[src/rtl/div_iter.sv]
// Iterative radix-2 restoring divider returning {remainder, quotient} for HI/LO.
// Optional feature: define DIV_EARLY_EXIT_EN to finish in one edge when |a| < |b|.
module div_iter #(
    parameter int unsigned WIDTH = 32
) (
    input  logic                 clk,
    input  logic                 rst,
    input  logic                 div_start,
    input  logic                 div_signed,
    input  logic                 div_annul,
    input  logic [WIDTH-1:0]     a,
    input  logic [WIDTH-1:0]     b,
    output logic [2*WIDTH-1:0]   result,
    output logic                 div_ready
);

    localparam int unsigned CW = $clog2(WIDTH);

    typedef enum logic [1:0] {IDLE, BYZERO, ON, END} state_e;

    state_e               state_q, state_d;
    logic [CW-1:0]        cnt_q, cnt_d;
    logic [WIDTH-1:0]     rem_q, rem_d;
    logic [WIDTH-1:0]     quo_q, quo_d;
    logic [WIDTH-1:0]     dvs_q, dvs_d;
    logic                 negq_q, negq_d;
    logic                 negr_q, negr_d;
    logic [2*WIDTH-1:0]   result_q, result_d;
    logic                 ready_q, ready_d;

    logic [WIDTH-1:0]     a_mag, b_mag;
    logic [WIDTH:0]       shifted, trial;
    logic [WIDTH-1:0]     rem_nxt, quo_nxt;

    function automatic logic [WIDTH-1:0] neg(input logic [WIDTH-1:0] x);
        return WIDTH'(~x + WIDTH'(1));
    endfunction

    // Operand magnitudes and one restoring step on the 33-bit partial remainder
    always_comb begin
        a_mag   = (div_signed && a[WIDTH-1]) ? neg(a) : a;
        b_mag   = (div_signed && b[WIDTH-1]) ? neg(b) : b;
        shifted = {rem_q, quo_q[WIDTH-1]};
        trial   = shifted - {1'b0, dvs_q};
        if (!trial[WIDTH]) begin
            rem_nxt = trial[WIDTH-1:0];
            quo_nxt = {quo_q[WIDTH-2:0], 1'b1};
        end else begin
            rem_nxt = shifted[WIDTH-1:0];
            quo_nxt = {quo_q[WIDTH-2:0], 1'b0};
        end
    end

    always_comb begin
        state_d  = state_q;
        cnt_d    = cnt_q;
        rem_d    = rem_q;
        quo_d    = quo_q;
        dvs_d    = dvs_q;
        negq_d   = negq_q;
        negr_d   = negr_q;
        result_d = result_q;
        ready_d  = ready_q;
        case (state_q)
            IDLE: begin
                if (div_start && !div_annul) begin
                    dvs_d  = b_mag;
                    rem_d  = '0;
                    quo_d  = a_mag;
                    cnt_d  = '0;
                    negq_d = div_signed & (a[WIDTH-1] ^ b[WIDTH-1]);
                    negr_d = div_signed & a[WIDTH-1];
                    if (b == '0) begin
                        state_d = BYZERO;
`ifdef DIV_EARLY_EXIT_EN
                    end else if (a_mag < b_mag) begin
                        state_d  = END;
                        result_d = {a, WIDTH'(0)};
                        ready_d  = 1'b1;
`endif
                    end else begin
                        state_d = ON;
                    end
                end
            end
            ON: begin
                // Annul wins over completion of the last iteration
                if (div_annul) begin
                    state_d = IDLE;
                end else begin
                    rem_d = rem_nxt;
                    quo_d = quo_nxt;
                    cnt_d = CW'(cnt_q + CW'(1));
                    if (cnt_q == CW'(WIDTH - 1)) begin
                        state_d  = END;
                        ready_d  = 1'b1;
                        result_d = {negr_q ? neg(rem_nxt) : rem_nxt,
                                    negq_q ? neg(quo_nxt) : quo_nxt};
                    end
                end
            end
            BYZERO: begin
                if (div_annul) begin
                    state_d = IDLE;
                end else begin
                    state_d  = END;
                    result_d = '0;
                    ready_d  = 1'b1;
                end
            end
            END: begin
                if (div_annul || !div_start) begin
                    state_d = IDLE;
                    ready_d = 1'b0;
                end
            end
            default: state_d = IDLE;
        endcase
    end

    always_ff @(posedge clk or posedge rst) begin
        if (rst) begin
            state_q  <= IDLE;
            cnt_q    <= '0;
            rem_q    <= '0;
            quo_q    <= '0;
            dvs_q    <= '0;
            negq_q   <= 1'b0;
            negr_q   <= 1'b0;
            result_q <= '0;
            ready_q  <= 1'b0;
        end else begin
            state_q  <= state_d;
            cnt_q    <= cnt_d;
            rem_q    <= rem_d;
            quo_q    <= quo_d;
            dvs_q    <= dvs_d;
            negq_q   <= negq_d;
            negr_q   <= negr_d;
            result_q <= result_d;
            ready_q  <= ready_d;
        end
    end

    assign result    = result_q;
    assign div_ready = ready_q;

endmodule

[config.mk]
export PLATFORM = ihp-sg13g2
export DESIGN_NAME = div_iter
export DESIGN_NICKNAME = d
export VERILOG_FILES = /design/src/rtl/div_iter.sv
export SDC_FILE = /design/constraint.sdc
export NUM_CORES = 1
export LEC_CHECK = 0
export BUFFER_PORTS_ARGS = -buffer_cell sg13g2_buf_2
export CORE_MARGIN = 20
export CORE_UTILIZATION = 56
export DETAILED_ROUTE_END_ITERATION = 12
export PLACE_DENSITY_LB_ADDON = 0.1
export RECOVER_POWER = 50
export SLEW_MARGIN = 20
export SYNTH_ARGS = -nofsm -noshare
export SYNTH_HDL_FRONTEND = slang
export SYNTH_SLANG_ARGS = --single-unit
[constraint.sdc]
create_clock -name clk -period 4.45 [get_ports clk]
set_input_delay 0.2225 -clock clk [delete_from_list [all_inputs] [get_ports clk]]
set_output_delay 0.2225 -clock clk [all_outputs]
set_load 0.02 [all_outputs]
# After elaboration in Yosys (flattened, before gate mapping)
# Cells that the tools add are included.
totals:
  ff_bits: 170
  inputBits: 69
op_classes:
  n_reduce_logical: 16
  mux: 31
  eq_ne: 10
  n_bitwise: 7
  n_addsub: 6
ops:
  columns: ["op", "n"]
  rows:
  - ["32-bit two-way mux", 9]
  - ["64-bit two-way mux", 3]
  - ["32-bit by 1-bit adder with 32-bit output, second input constant", 4]
  - ["32-bit NOT", 4]
  - ["32-bit case mux with 2 select lines", 2]
  - ["64-bit case mux with 2 select lines", 1]
  - ["33-bit by 32-bit subtractor with 33-bit output", 1]
  - ["32-bit logical NOT", 1]
  - ["2-bit two-way mux", 6]
  - ["5-bit two-way mux", 2]
  - ["2-bit != test, second input constant", 5]
  - ["5-bit case mux with 2 select lines", 1]
  - ["2-bit case mux with 4 select lines", 1]
  - ["3-bit AND reduction", 2]
  - ["5-bit by 1-bit adder with 5-bit output, second input constant", 1]
  - ["5-bit equality test, second input constant", 1]
  - ["1-bit two-way mux", 5]
  - ["5-bit AND reduction", 1]
  - ["2-bit equality test, second input constant", 2]
  - ["4-bit AND reduction", 1]
  - ["2-bit nonzero test", 2]
  - ["1-bit logical AND", 3]
  - ["3-bit != test, second input constant", 1]
  - ["1-bit case mux with 3 select lines", 1]
  - ["8 further kinds", 10]

# Logic depth before layout (Yosys ltp)
# Gate-level depths: netlist of the first run.
depth:
  word_depth: 8
  ltp_mapped: 20
  ltp_nobuf: 14

# Worst setup path before layout of the first run
# No wires, ideal clock.
synth_timing:
  path_type: "flip-flop to flip-flop"
  startpoint: "register rem_q[13]"
  endpoint: "register result_q[63] (netlist: result[63])"
  path_slack_ns: 1.786
  required_time_ns: 4.318
  period_less_slack_ns: 2.664
  path_stages_with_launch: 19
  t_arrival_ns: 2.532
  cell_sequence: "dfrbpq_1 > buf_8 > xor2_1 > nor3_2 > nand2_1 > or4_1 > buf_4 > nor3_2 > or3_1 > and4_1 > buf_4 > mux2_1 > nor4_1 > nand4_1 > buf_1 > nor4_2 > nand3b_1 > mux2_1 > nand4_1"
synth_via:
  elab_chain_len: 8
synth_lines:
  columns: ["element", "line_no", "rtl"]
  rows:
  - ["start, declared", "23", "logic [WIDTH-1:0] rem_q, rem_d;"]
  - ["start signal, assigned", "135", "rem_q <= rem_d;"]
  - ["33-bit by 32-bit subtractor with 33-bit output", "44", "trial = shifted - {1'b0, dvs_q};"]
  - ["32-bit two-way mux (*)", "45", "if (!trial[WIDTH]) begin"]
  - ["32-bit NOT", "36", "return WIDTH'(~x + WIDTH'(1));"]
  - ["32-bit by 1-bit adder with 32-bit output", "36", null]
  - ["32-bit two-way mux (*)", "97", "result_d = {negr_q ? neg(rem_nxt) : rem_nxt,"]
  - ["64-bit two-way mux (*)", "94", "if (cnt_q == CW'(WIDTH - 1)) begin"]
  - ["64-bit two-way mux (*)", "88", "if (div_annul) begin"]
  - ["64-bit case mux with 2 select lines (*)", "64", "case (state_q)"]
  - ["end signal, assigned", "140", "result_q <= result_d;"]
  - ["end, declared", "28", "logic [2*WIDTH-1:0] result_q, result_d;"]
# Mark *: on every way between the ends. The rest lies on a longest branch, timed or not. The select of a mux whose other input is x is not followed.
# A chain may end at the register's enable or synchronous reset.

# Worst setup path in the final report of the first run
layout_timing:
  startpoint: "register rem_q[6]"
  endpoint: "register result_q[57] (netlist: result[57])"
# Same word-level chain as after synthesis.

==> results of run 1 <==
==> cells by family after synthesis <==
kind of cell | share of synthesized area (%)
AOI/OAI and AO/OA | 15.9
xor gates and xnor gates | 10.8
buffers and inverters | 7.09
DFF | 37.5
muxes | 1.06
and+or+nand+nor | 27.6
==> area by class of cell <==
| class | count | area (um^2) | share of cell area, % |
|---|---|---|---|
| multi-input cells | 1243 | 12300 | 50.2 |
| flip-flops and latches | 170 | 8330 | 33.9 |
| repair buffers | 258 | 2000 | 8.12 |
| clock buffers | 49 | 1500 | 6.12 |
| inverters | 68 | 370 | 1.51 |
| clock inverters | 10 | 54.4 | 0.221 |
==> registers in the layout (all words and copies together) (netlist names) <==
name	cells
quo_q	32
div_ready	1
dvs_q	32
negr_q	1
negq_q	1
result	64
state_q	2
cnt_q	5
rem_q	32
==> per-stage QoR <==
step	instance area [um^2]	worst slack [ps]	utilization, %
after floorplan	22200	1130	-
after global placement	23100	1040	59.2
after detailed placement	23100	900	59.2
after CTS	24700	886	63.2
after global routing	24600	526	62.9
final	24600	820	62.9
==> power breakdown <==
part	total [mW]	switching, mW	internal, mW
registers	2.34	0.114	2.23
logic	0.695	0.414	0.281
clock network	1.59	0.521	1.07
==> final timing paths <==
path                                  startpoint                      to
max in group asynchronous                    rst   rem_q[27]$_DFFE_PP0P_
max                         rem_q[6]$_DFFE_PP0P_  result[57]$_DFFE_PP0P_
min in group asynchronous                    rst    dvs_q[2]$_DFFE_PP0P_
min                                         b[3]    dvs_q[3]$_DFFE_PP0P_
min reg2reg                result[5]$_DFFE_PP0P_   result[5]$_DFFE_PP0P_
max reg2reg                 rem_q[6]$_DFFE_PP0P_  result[57]$_DFFE_PP0P_
==> routing by layer <==
metal / wire, um / up-vias / share of wire (%)
Metal5: 33 / - / 0.071
Metal4: 1110 / 6 / 2.4
Metal3: 22000 / 223 / 47
Metal2: 23200 / 5273 / 50
Metal1: - / 5926 / -
==> critical path, delay by kind of cell, from the launching register on <==
family	cells	cell delay [ps]
xor+xnor	1	230
compound gates	2	240
flops	1	200
simple gates	11	2320
buf+inv	3	520
==> cells in the final DEF, fill, tap and decap left out, types with 33 or more instances in the layout <==
| cell type | instances |
|---|---|
| sg13g2_dfrbpq_1 | 170 |
| sg13g2_buf_2 | 68 |
| sg13g2_xnor2_1 | 101 |
| sg13g2_a21oi_1 | 71 |
| sg13g2_buf_8 | 33 |
| sg13g2_nand2b_1 | 55 |
| sg13g2_xor2_1 | 65 |
| sg13g2_nor2b_1 | 41 |
| sg13g2_buf_1 | 190 |
| sg13g2_nand2_1 | 250 |
| sg13g2_nor2_1 | 110 |
| sg13g2_nor3_1 | 45 |
| sg13g2_inv_1 | 78 |
| sg13g2_o21ai_1 | 244 |
==> PnR_summary.wiki, run 1 <==
{| class="wikitable"
! Metric !! Value
|-
| Bufs on Longest Clock Path || 3
|-
| Die Outline Area || 57,200 um^2
|-
| Max-slew violation count || 0
|-
| Post-synthesis cell type count || 33
|-
| Kind of end point of the critical path || flip-flop
|-
| Max-fanout violation count || 1
|-
| GRT Residual Overflow || 0
|-
| Post-route DRC violation count || 0
|-
| Metal2 Track Usage GR || 24.8%
|-
| Transition time at the pin with the least slew margin || 483 ps
|-
| Largest net degree at the start of global routing || 17
|-
| H-tree lvl count || 5
|-
| List of most frequent post-synthesis cells || sg13g2_nand2_1 (250), sg13g2_o21ai_1 (244), sg13g2_dfrbpq_1 (170)
|-
| DIE WIDTH || 239 um
|-
| Cell count after synthesis || 1,620
|-
| Cell area after technology mapping || 22,200 um^2
|-
| Hold-critical path depth || 3
|-
| Path depth of the worst reg2reg path || 17
|-
| Type of the worst min-delay path || in -> reg
|-
| Area growth from synthesis to layout || 10.6%
|-
| Data required, critical path || 4700 ps
|-
| CORE AREA || 39,100 um^2
|-
| Share of cells above drive strength 1 || 7.45%
|-
| Iteration-0 DRC Markers || 487
|-
| Root Buffer Master || sg13g2_buf_8
|-
| Syn avg cell area || 13.7 um^2
|-
| Setup Crit Path Kind || reg -> reg
|-
| Violations in the final reports || max-fanout violations
|-
| Power per unit of standard cell area || 188 nW/um^2
|-
| Final hold vios || 0
|-
| NumNets Final || 1,859
|-
| Number of detailed-routing iterations run before antenna repair || 5
|-
| Die Height || 239 um
|-
| Leading register cell type out of synthesis || sg13g2_dfrbpq_1
|-
| Sequential fraction of the synthesis area || 37.5%
|-
| Post-cts resize count || 0
|-
| Crit-path max cell delay || 400 ps
|-
| Layout filler cell count || 2,136
|-
| Via count of the first global-routing pass || 11,300
|-
| Synthesis-stage register bit count || 170
|-
| Overall fraction of global-route tracks in use || 10.6%
|-
| Average wire per cell in the routed design || 25.8 um
|-
| Non-Filler Instances || 1,798
|-
| Count of port buffers added during placement || 133
|-
| Number of setup buffers added after CTS || 0
|-
| Half-perimeter wire length of the detailed placement result || 36,900 um
|-
| Worst hold margin || 74.5 ps
|-
| Static Leak || 1030 nW
|-
| Fraction of post-synthesis cell area in the top cell type by area || 37.5%
|-
| Num CTS Buffers || 49
|-
| Ys Warns || 1
|-
| Cell taking the most area after synthesis || sg13g2_dfrbpq_1
|-
| Overall power consumption || 4.63 mW
|-
| Outcome || finished, violations left
|-
| Setup repair after global routing missed its margin || no
|-
| Clock tree from TritonCTS || done
|-
| Achievable clock frequency || 275 MHz
|-
| Metal3 Use GR || 18.1%
|-
| Leading post-synthesis cells by cell area || sg13g2_dfrbpq_1 (37%), sg13g2_o21ai_1 (10%), sg13g2_nand2_1 (8.2%), sg13g2_xnor2_1 (6.6%), sg13g2_xor2_1 (4.2%)
|-
| Total of endpoints with negative setup slack in the final report || 0
|-
| Max_cap viols || 0
|-
| Share of the clock period used by the worst path after layout || 81.6%
|-
| Arrival @ worst endpoint || 3880 ps
|-
| Number of vias per cell after detailed routing || 6.36
|-
| Cell repeated most along the worst path || sg13g2_buf_1
|-
| Accumulated negative setup slack || 0 ps
|-
| Number of placement rows || 52
|-
| Grt Metal4 use || 0.0982%
|-
| Chain of cells forming the critical path || buf_1 > nor2b_1 > a21oi_1 > a221oi_1 > buf_1 > nor3_1 > nor3_2 > or3_1 > nand4_1 > nor2_1 > xnor2_1 > and4_1 > nand3_1 > nor2b_2 > buf_1 > nand4_1 > nand3_1
|-
| Diodes inserted || 0
|-
| Cells after DPL || 1,739
|-
| Latest clock arrival within the worst-skew pair || 370 ps
|-
| Final critical-path required period || 3630 ps
|-
| Maximum resistive drop on vdd || 3.51 mV
|-
| Global-route wire length before repair || 72,900 um
|-
| Setup crit start kind || flip-flop
|-
| Setup clock skew after layout || 9.97 ps
|-
| Initial antenna violation count || 0
|-
| Initial standard-cell utilization of the core || 56.9%
|-
| Routability congestion estimate || 0.531
|-
| Clock Pin Slew Worst Setup and Hold Paths || 30 ps
|-
| Register-to-Register Setup Slack || 820 ps
|-
| Antenna-violating nets left || 0
|-
| I/O pin count || 134
|-
| Overall via count from detail_route || 11,400
|-
| Number of sinks handled by clock tree synthesis || 170
|-
| Quantity of hold-fixing buffers added after cts || 0
|-
| Global routing's busiest layer || Metal2
|-
| Syn nets || 1,689
|-
| Tapcells inserted || 0
|-
| Final Routed Wirelength || 46,300 um
|-
| Most frequently used cell type in the post-synthesis netlist || sg13g2_nand2_1
|-
| Biggest fanout along the worst timing path || 8
|-
| Crit-path slowest cell || sg13g2_nand4_1
|-
| Max-slew headroom at the worst pin || 80.7%
|}
Note: power is estimated with default switching activity, not from simulation.
==> run 2, diff against run 1 <==
==> constraint.sdc (replaced) <==
create_clock -name clk -period 3.5 [get_ports clk]
set_input_delay 0.175 -clock clk [delete_from_list [all_inputs] [get_ports clk]]
set_output_delay 0.175 -clock clk [all_outputs]
set_load 0.02 [all_outputs]
==> PnR_summary.wiki, run 2 (same netlist as run 1, synthesis figures left out) <==
{| class="wikitable"
! Metric !! Value
|-
| Outcome || finished, violations left (unchanged)
|-
| Violations in the final reports || max-fanout violations (unchanged)
|-
| Final critical-path required period || 3250 ps (was 3630 ps)
|-
| Final hold vios || 0 (unchanged)
|-
| Proportion of power drawn by flip-flops and latches || 50.6% (was 50.5%)
|-
| Worst reg2reg endpoint || result[57]$_DFFE_PP0P_ (unchanged)
|-
| Most common cell after layout, fill and taps aside || sg13g2_nand2_1 (unchanged)
|-
| Total of endpoints with negative setup slack in the final report || 0 (unchanged)
|-
| Internal Power || 4.56 mW (was 3.58 mW)
|-
| Power per unit of standard cell area || 238 nW/um^2 (was 188 nW/um^2)
|-
| I/O pin count || 134 (unchanged)
|-
| Max_cap viols || 0 (unchanged)
|-
| Logic pwr share || 15.0% (about the same)
|-
| Accumulated negative setup slack || 0 ps (unchanged)
|-
| Routed Metal3 length || 22,500 um (was 22,000 um)
|-
| Root Buffer Master || sg13g2_buf_8 (unchanged)
|-
| Achievable clock frequency || 308 MHz (was 275 MHz)
|-
| Max-fanout violation count || 1 (unchanged)
|-
| Max-slew violation count || 0 (unchanged)
|-
| Metal4 layer wire length in the routed design || 1220 um (was 1110 um)
|-
| Flip-flop count of the largest register, all copies and words added || 64 (unchanged)
|-
| Diodes inserted || 0 (unchanged)
|-
| Number of vias per cell after detailed routing || 6.28 (was 6.36)
|-
| Overall power consumption || 5.88 mW (was 4.63 mW)
|-
| Number of sinks handled by clock tree synthesis || 170 (unchanged)
|-
| Type of the worst min-delay path || in -> reg (unchanged)
|-
| Clock Pin Slew Worst Setup and Hold Paths || 30 ps (about the same)
|-
| Routability congestion estimate || 0.531 (about the same)
|-
| Initial antenna violation count || 0 (unchanged)
|-
| Final Worst Setup Slack || 254 ps (was 820 ps)
|-
| NumNets Final || 1,875 (was 1,859)
|-
| Clock network fraction of total power || 34.3% (was 34.5%)
|-
| Die Outline Area || 57,200 um^2 (unchanged)
|-
| Pre-CTS setup slack || 192 ps (was 900 ps)
|-
| GRT Residual Overflow || 0 (unchanged)
|-
| Latest clock arrival within the worst-skew pair || 380 ps (was 370 ps)
|-
| Hold-critical path depth || 2 (was 3)
|-
| Setup crit start kind || flip-flop (unchanged)
|-
| Tapcells inserted || 0 (unchanged)
|-
| Data required, critical path || 3750 ps (was 4700 ps)
|-
| CORE AREA || 39,100 um^2 (unchanged)
|-
| Iteration-0 DRC Markers || 512 (was 487)
|-
| Static Leak || 1020 nW (was 1030 nW)
|-
| Total area of multi-input combinational cells || 12,300 um^2 (about the same)
|-
| Clock tree from TritonCTS || done (unchanged)
|-
| Storage element area || 8330 um^2 (unchanged)
|-
| Biggest fanout along the worst timing path || 8 (unchanged)
|-
| Via count of the first global-routing pass || 11,500 (was 11,300)
|-
| Antenna-violating nets left || 0 (unchanged)
|-
| H-tree lvl count || 5 (unchanged)
|-
| Post-route cell area || 24,700 um^2 (was 24,600 um^2)
|-
| Setup crit start || rem_q[13]$_DFFE_PP0P_ (was rem_q[6]$_DFFE_PP0P_)
|-
| Bufs on Longest Clock Path || 3 (unchanged)
|-
| Count of port buffers added during placement || 133 (unchanged)
|-
| Largest net degree at the start of global routing || 17 (unchanged)
|-
| Max-slew headroom at the worst pin || 81.6% (was 80.7%)
|-
| Setup clock skew after layout || 12.9 ps (was 9.97 ps)
|-
| Start point of the worst hold path || b[0] (was b[3])
|-
| Arrival @ worst endpoint || 3490 ps (was 3880 ps)
|-
| Overall fraction of global-route tracks in use || 10.6% (about the same)
|-
| Maximum resistive drop on vdd || 9.14 mV (was 3.51 mV)
|-
| Setup Crit Path Kind || reg -> reg (unchanged)
|-
| Cell area after placement || 23,300 um^2 (was 23,100 um^2)
|-
| Commonest non-fill, non-tap cells in the layout || sg13g2_nand2_1 (250), sg13g2_o21ai_1 (244), sg13g2_buf_1 (202) (was sg13g2_nand2_1 (250), sg13g2_o21ai_1 (244), sg13g2_buf_1 (190))
|-
| Setup repair after global routing missed its margin || no (unchanged)
|-
| Global-route wire length before repair || 73,500 um (was 72,900 um)
|-
| Origin of the critical flop-to-flop path || rem_q[13]$_DFFE_PP0P_ (was rem_q[6]$_DFFE_PP0P_)
|-
| Kind of end point of the critical path || flip-flop (unchanged)
|-
| Num CTS Buffers || 49 (unchanged)
|-
| Post-route DRC violation count || 0 (unchanged)
|-
| Average wire per cell in the routed design || 25.8 um (about the same)
|-
| Area growth from synthesis to layout || 11.3% (was 10.6%)
|-
| Worst hold margin || 29.5 ps (was 74.5 ps)
|-
| NetSw || 1.32 mW (was 1.05 mW)
|-
| Layout filler cell count || 2,113 (was 2,136)
|-
| Overall via count from detail_route || 11,400 (about the same)
|-
| Half-perimeter wire length of the detailed placement result || 37,700 um (was 36,900 um)
|-
| Initial standard-cell utilization of the core || 56.9% (unchanged)
|-
| Final Routed Wirelength || 46,700 um (was 46,300 um)
|-
| Share of the clock period used by the worst path after layout || 92.7% (was 81.6%)
|-
| DIE WIDTH || 239 um (unchanged)
|-
| Net Sw Frac || 22.5% (was 22.7%)
|-
| Number of detailed-routing iterations run before antenna repair || 5 (unchanged)
|-
| Number of placement rows || 52 (unchanged)
|-
| Share of cells above drive strength 1 || 7.55% (was 7.45%)
|-
| Die Height || 239 um (unchanged)
|-
| Metal2 Routed Length || 23,000 um (was 23,200 um)
|-
| Register-to-Register Setup Slack || 250 ps (was 820 ps)
|-
| Transition time at the pin with the least slew margin || 461 ps (was 483 ps)
|-
| Min-Delay Endpoint || dvs_q[0]$_DFFE_PP0P_ (was dvs_q[3]$_DFFE_PP0P_)
|-
| Path depth of the worst reg2reg path || 16 (was 17)
|}
-- run 2: worst max path at each step --
stage	slack, ps	end
6_report	250	result[57]$_DFFE_PP0P_
5_1_grt	8	result[57]$_DFFE_PP0P_
4_1_cts	180	result[59]$_DFFE_PP0P_
3_5_place_dp	190	result[59]$_DFFE_PP0P_
3_3_place_gp	360	result[57]$_DFFE_PP0P_
2_1_floorplan	230	cnt_q[0]$_DFFE_PP0P_
-- run 2: metrics by stage --
| stage | utilization, % | std cells |
|---|---|---|
| 6_report | 63.3 | 1814 |
| 4_1_cts | 63.6 | 1813 |
| 3_3_place_gp | 59.5 | 1752 |
| 5_1_grt | 63.3 | 1814 |
| 2_1_floorplan | - | 1620 |
| 3_5_place_dp | 59.5 | 1752 |
-- run 2: metal layers --
layer	vias to the layer above	part of all wire, %	GRT usage (%)
Metal3	196	48	18.5
Metal1	5968	-	-
Metal2	5224	49	24.6
Metal4	0	2.6	0.0831
Metal5	-	0	0
-- run 2: timing repair --
| action | in CTS | in global routing |
|---|---|---|
| gates resized for setup | 0 | 1 |
| endpoints found under the hold margin | 3 | 0 |
| setup endpoints to repair | 0 | 8 |
| hold buffers | 2 | 0 |
| setup buffers | 0 | 1 |
-- run 2: layout make-up --
cell class / count / area share [%]
inverters: 68 / 1.50
flip-flops and latches: 170 / 33.7
clock inverters: 10 / 0.220
multi-input cells: 1243 / 49.8
repair buffers: 274 / 8.71
clock buffers: 49 / 6.08
-- run 2: power by group through the flow --
stage | Clock (mW) | Sequential, mW | Combinational, mW
global placement | 0 | 2.99 | 0.857
floorplan | 0 | 2.93 | 0.738
CTS | 2.03 | 2.97 | 0.875
global route | 2.12 | 3.00 | 0.980
finish | 2.02 | 2.98 | 0.883
detailed placement | 0 | 3.00 | 0.869
-- run 2: critical path, stage by stage, from the launching register on --
cell             delay [ps]
sg13g2_dfrbpq_1         270
sg13g2_xor2_1           120
sg13g2_nor3_2           260
sg13g2_nand2_1          100
sg13g2_or4_1            270
sg13g2_nor3_2           200
sg13g2_or3_1            160
sg13g2_and4_1           170
sg13g2_buf_1            200
sg13g2_and2_1           140
sg13g2_xnor2_1          220
sg13g2_nand2_1          140
sg13g2_nor4_1           260
sg13g2_nor2b_2          230
sg13g2_buf_1            170
sg13g2_nand4_1          140
sg13g2_nand3_1           70
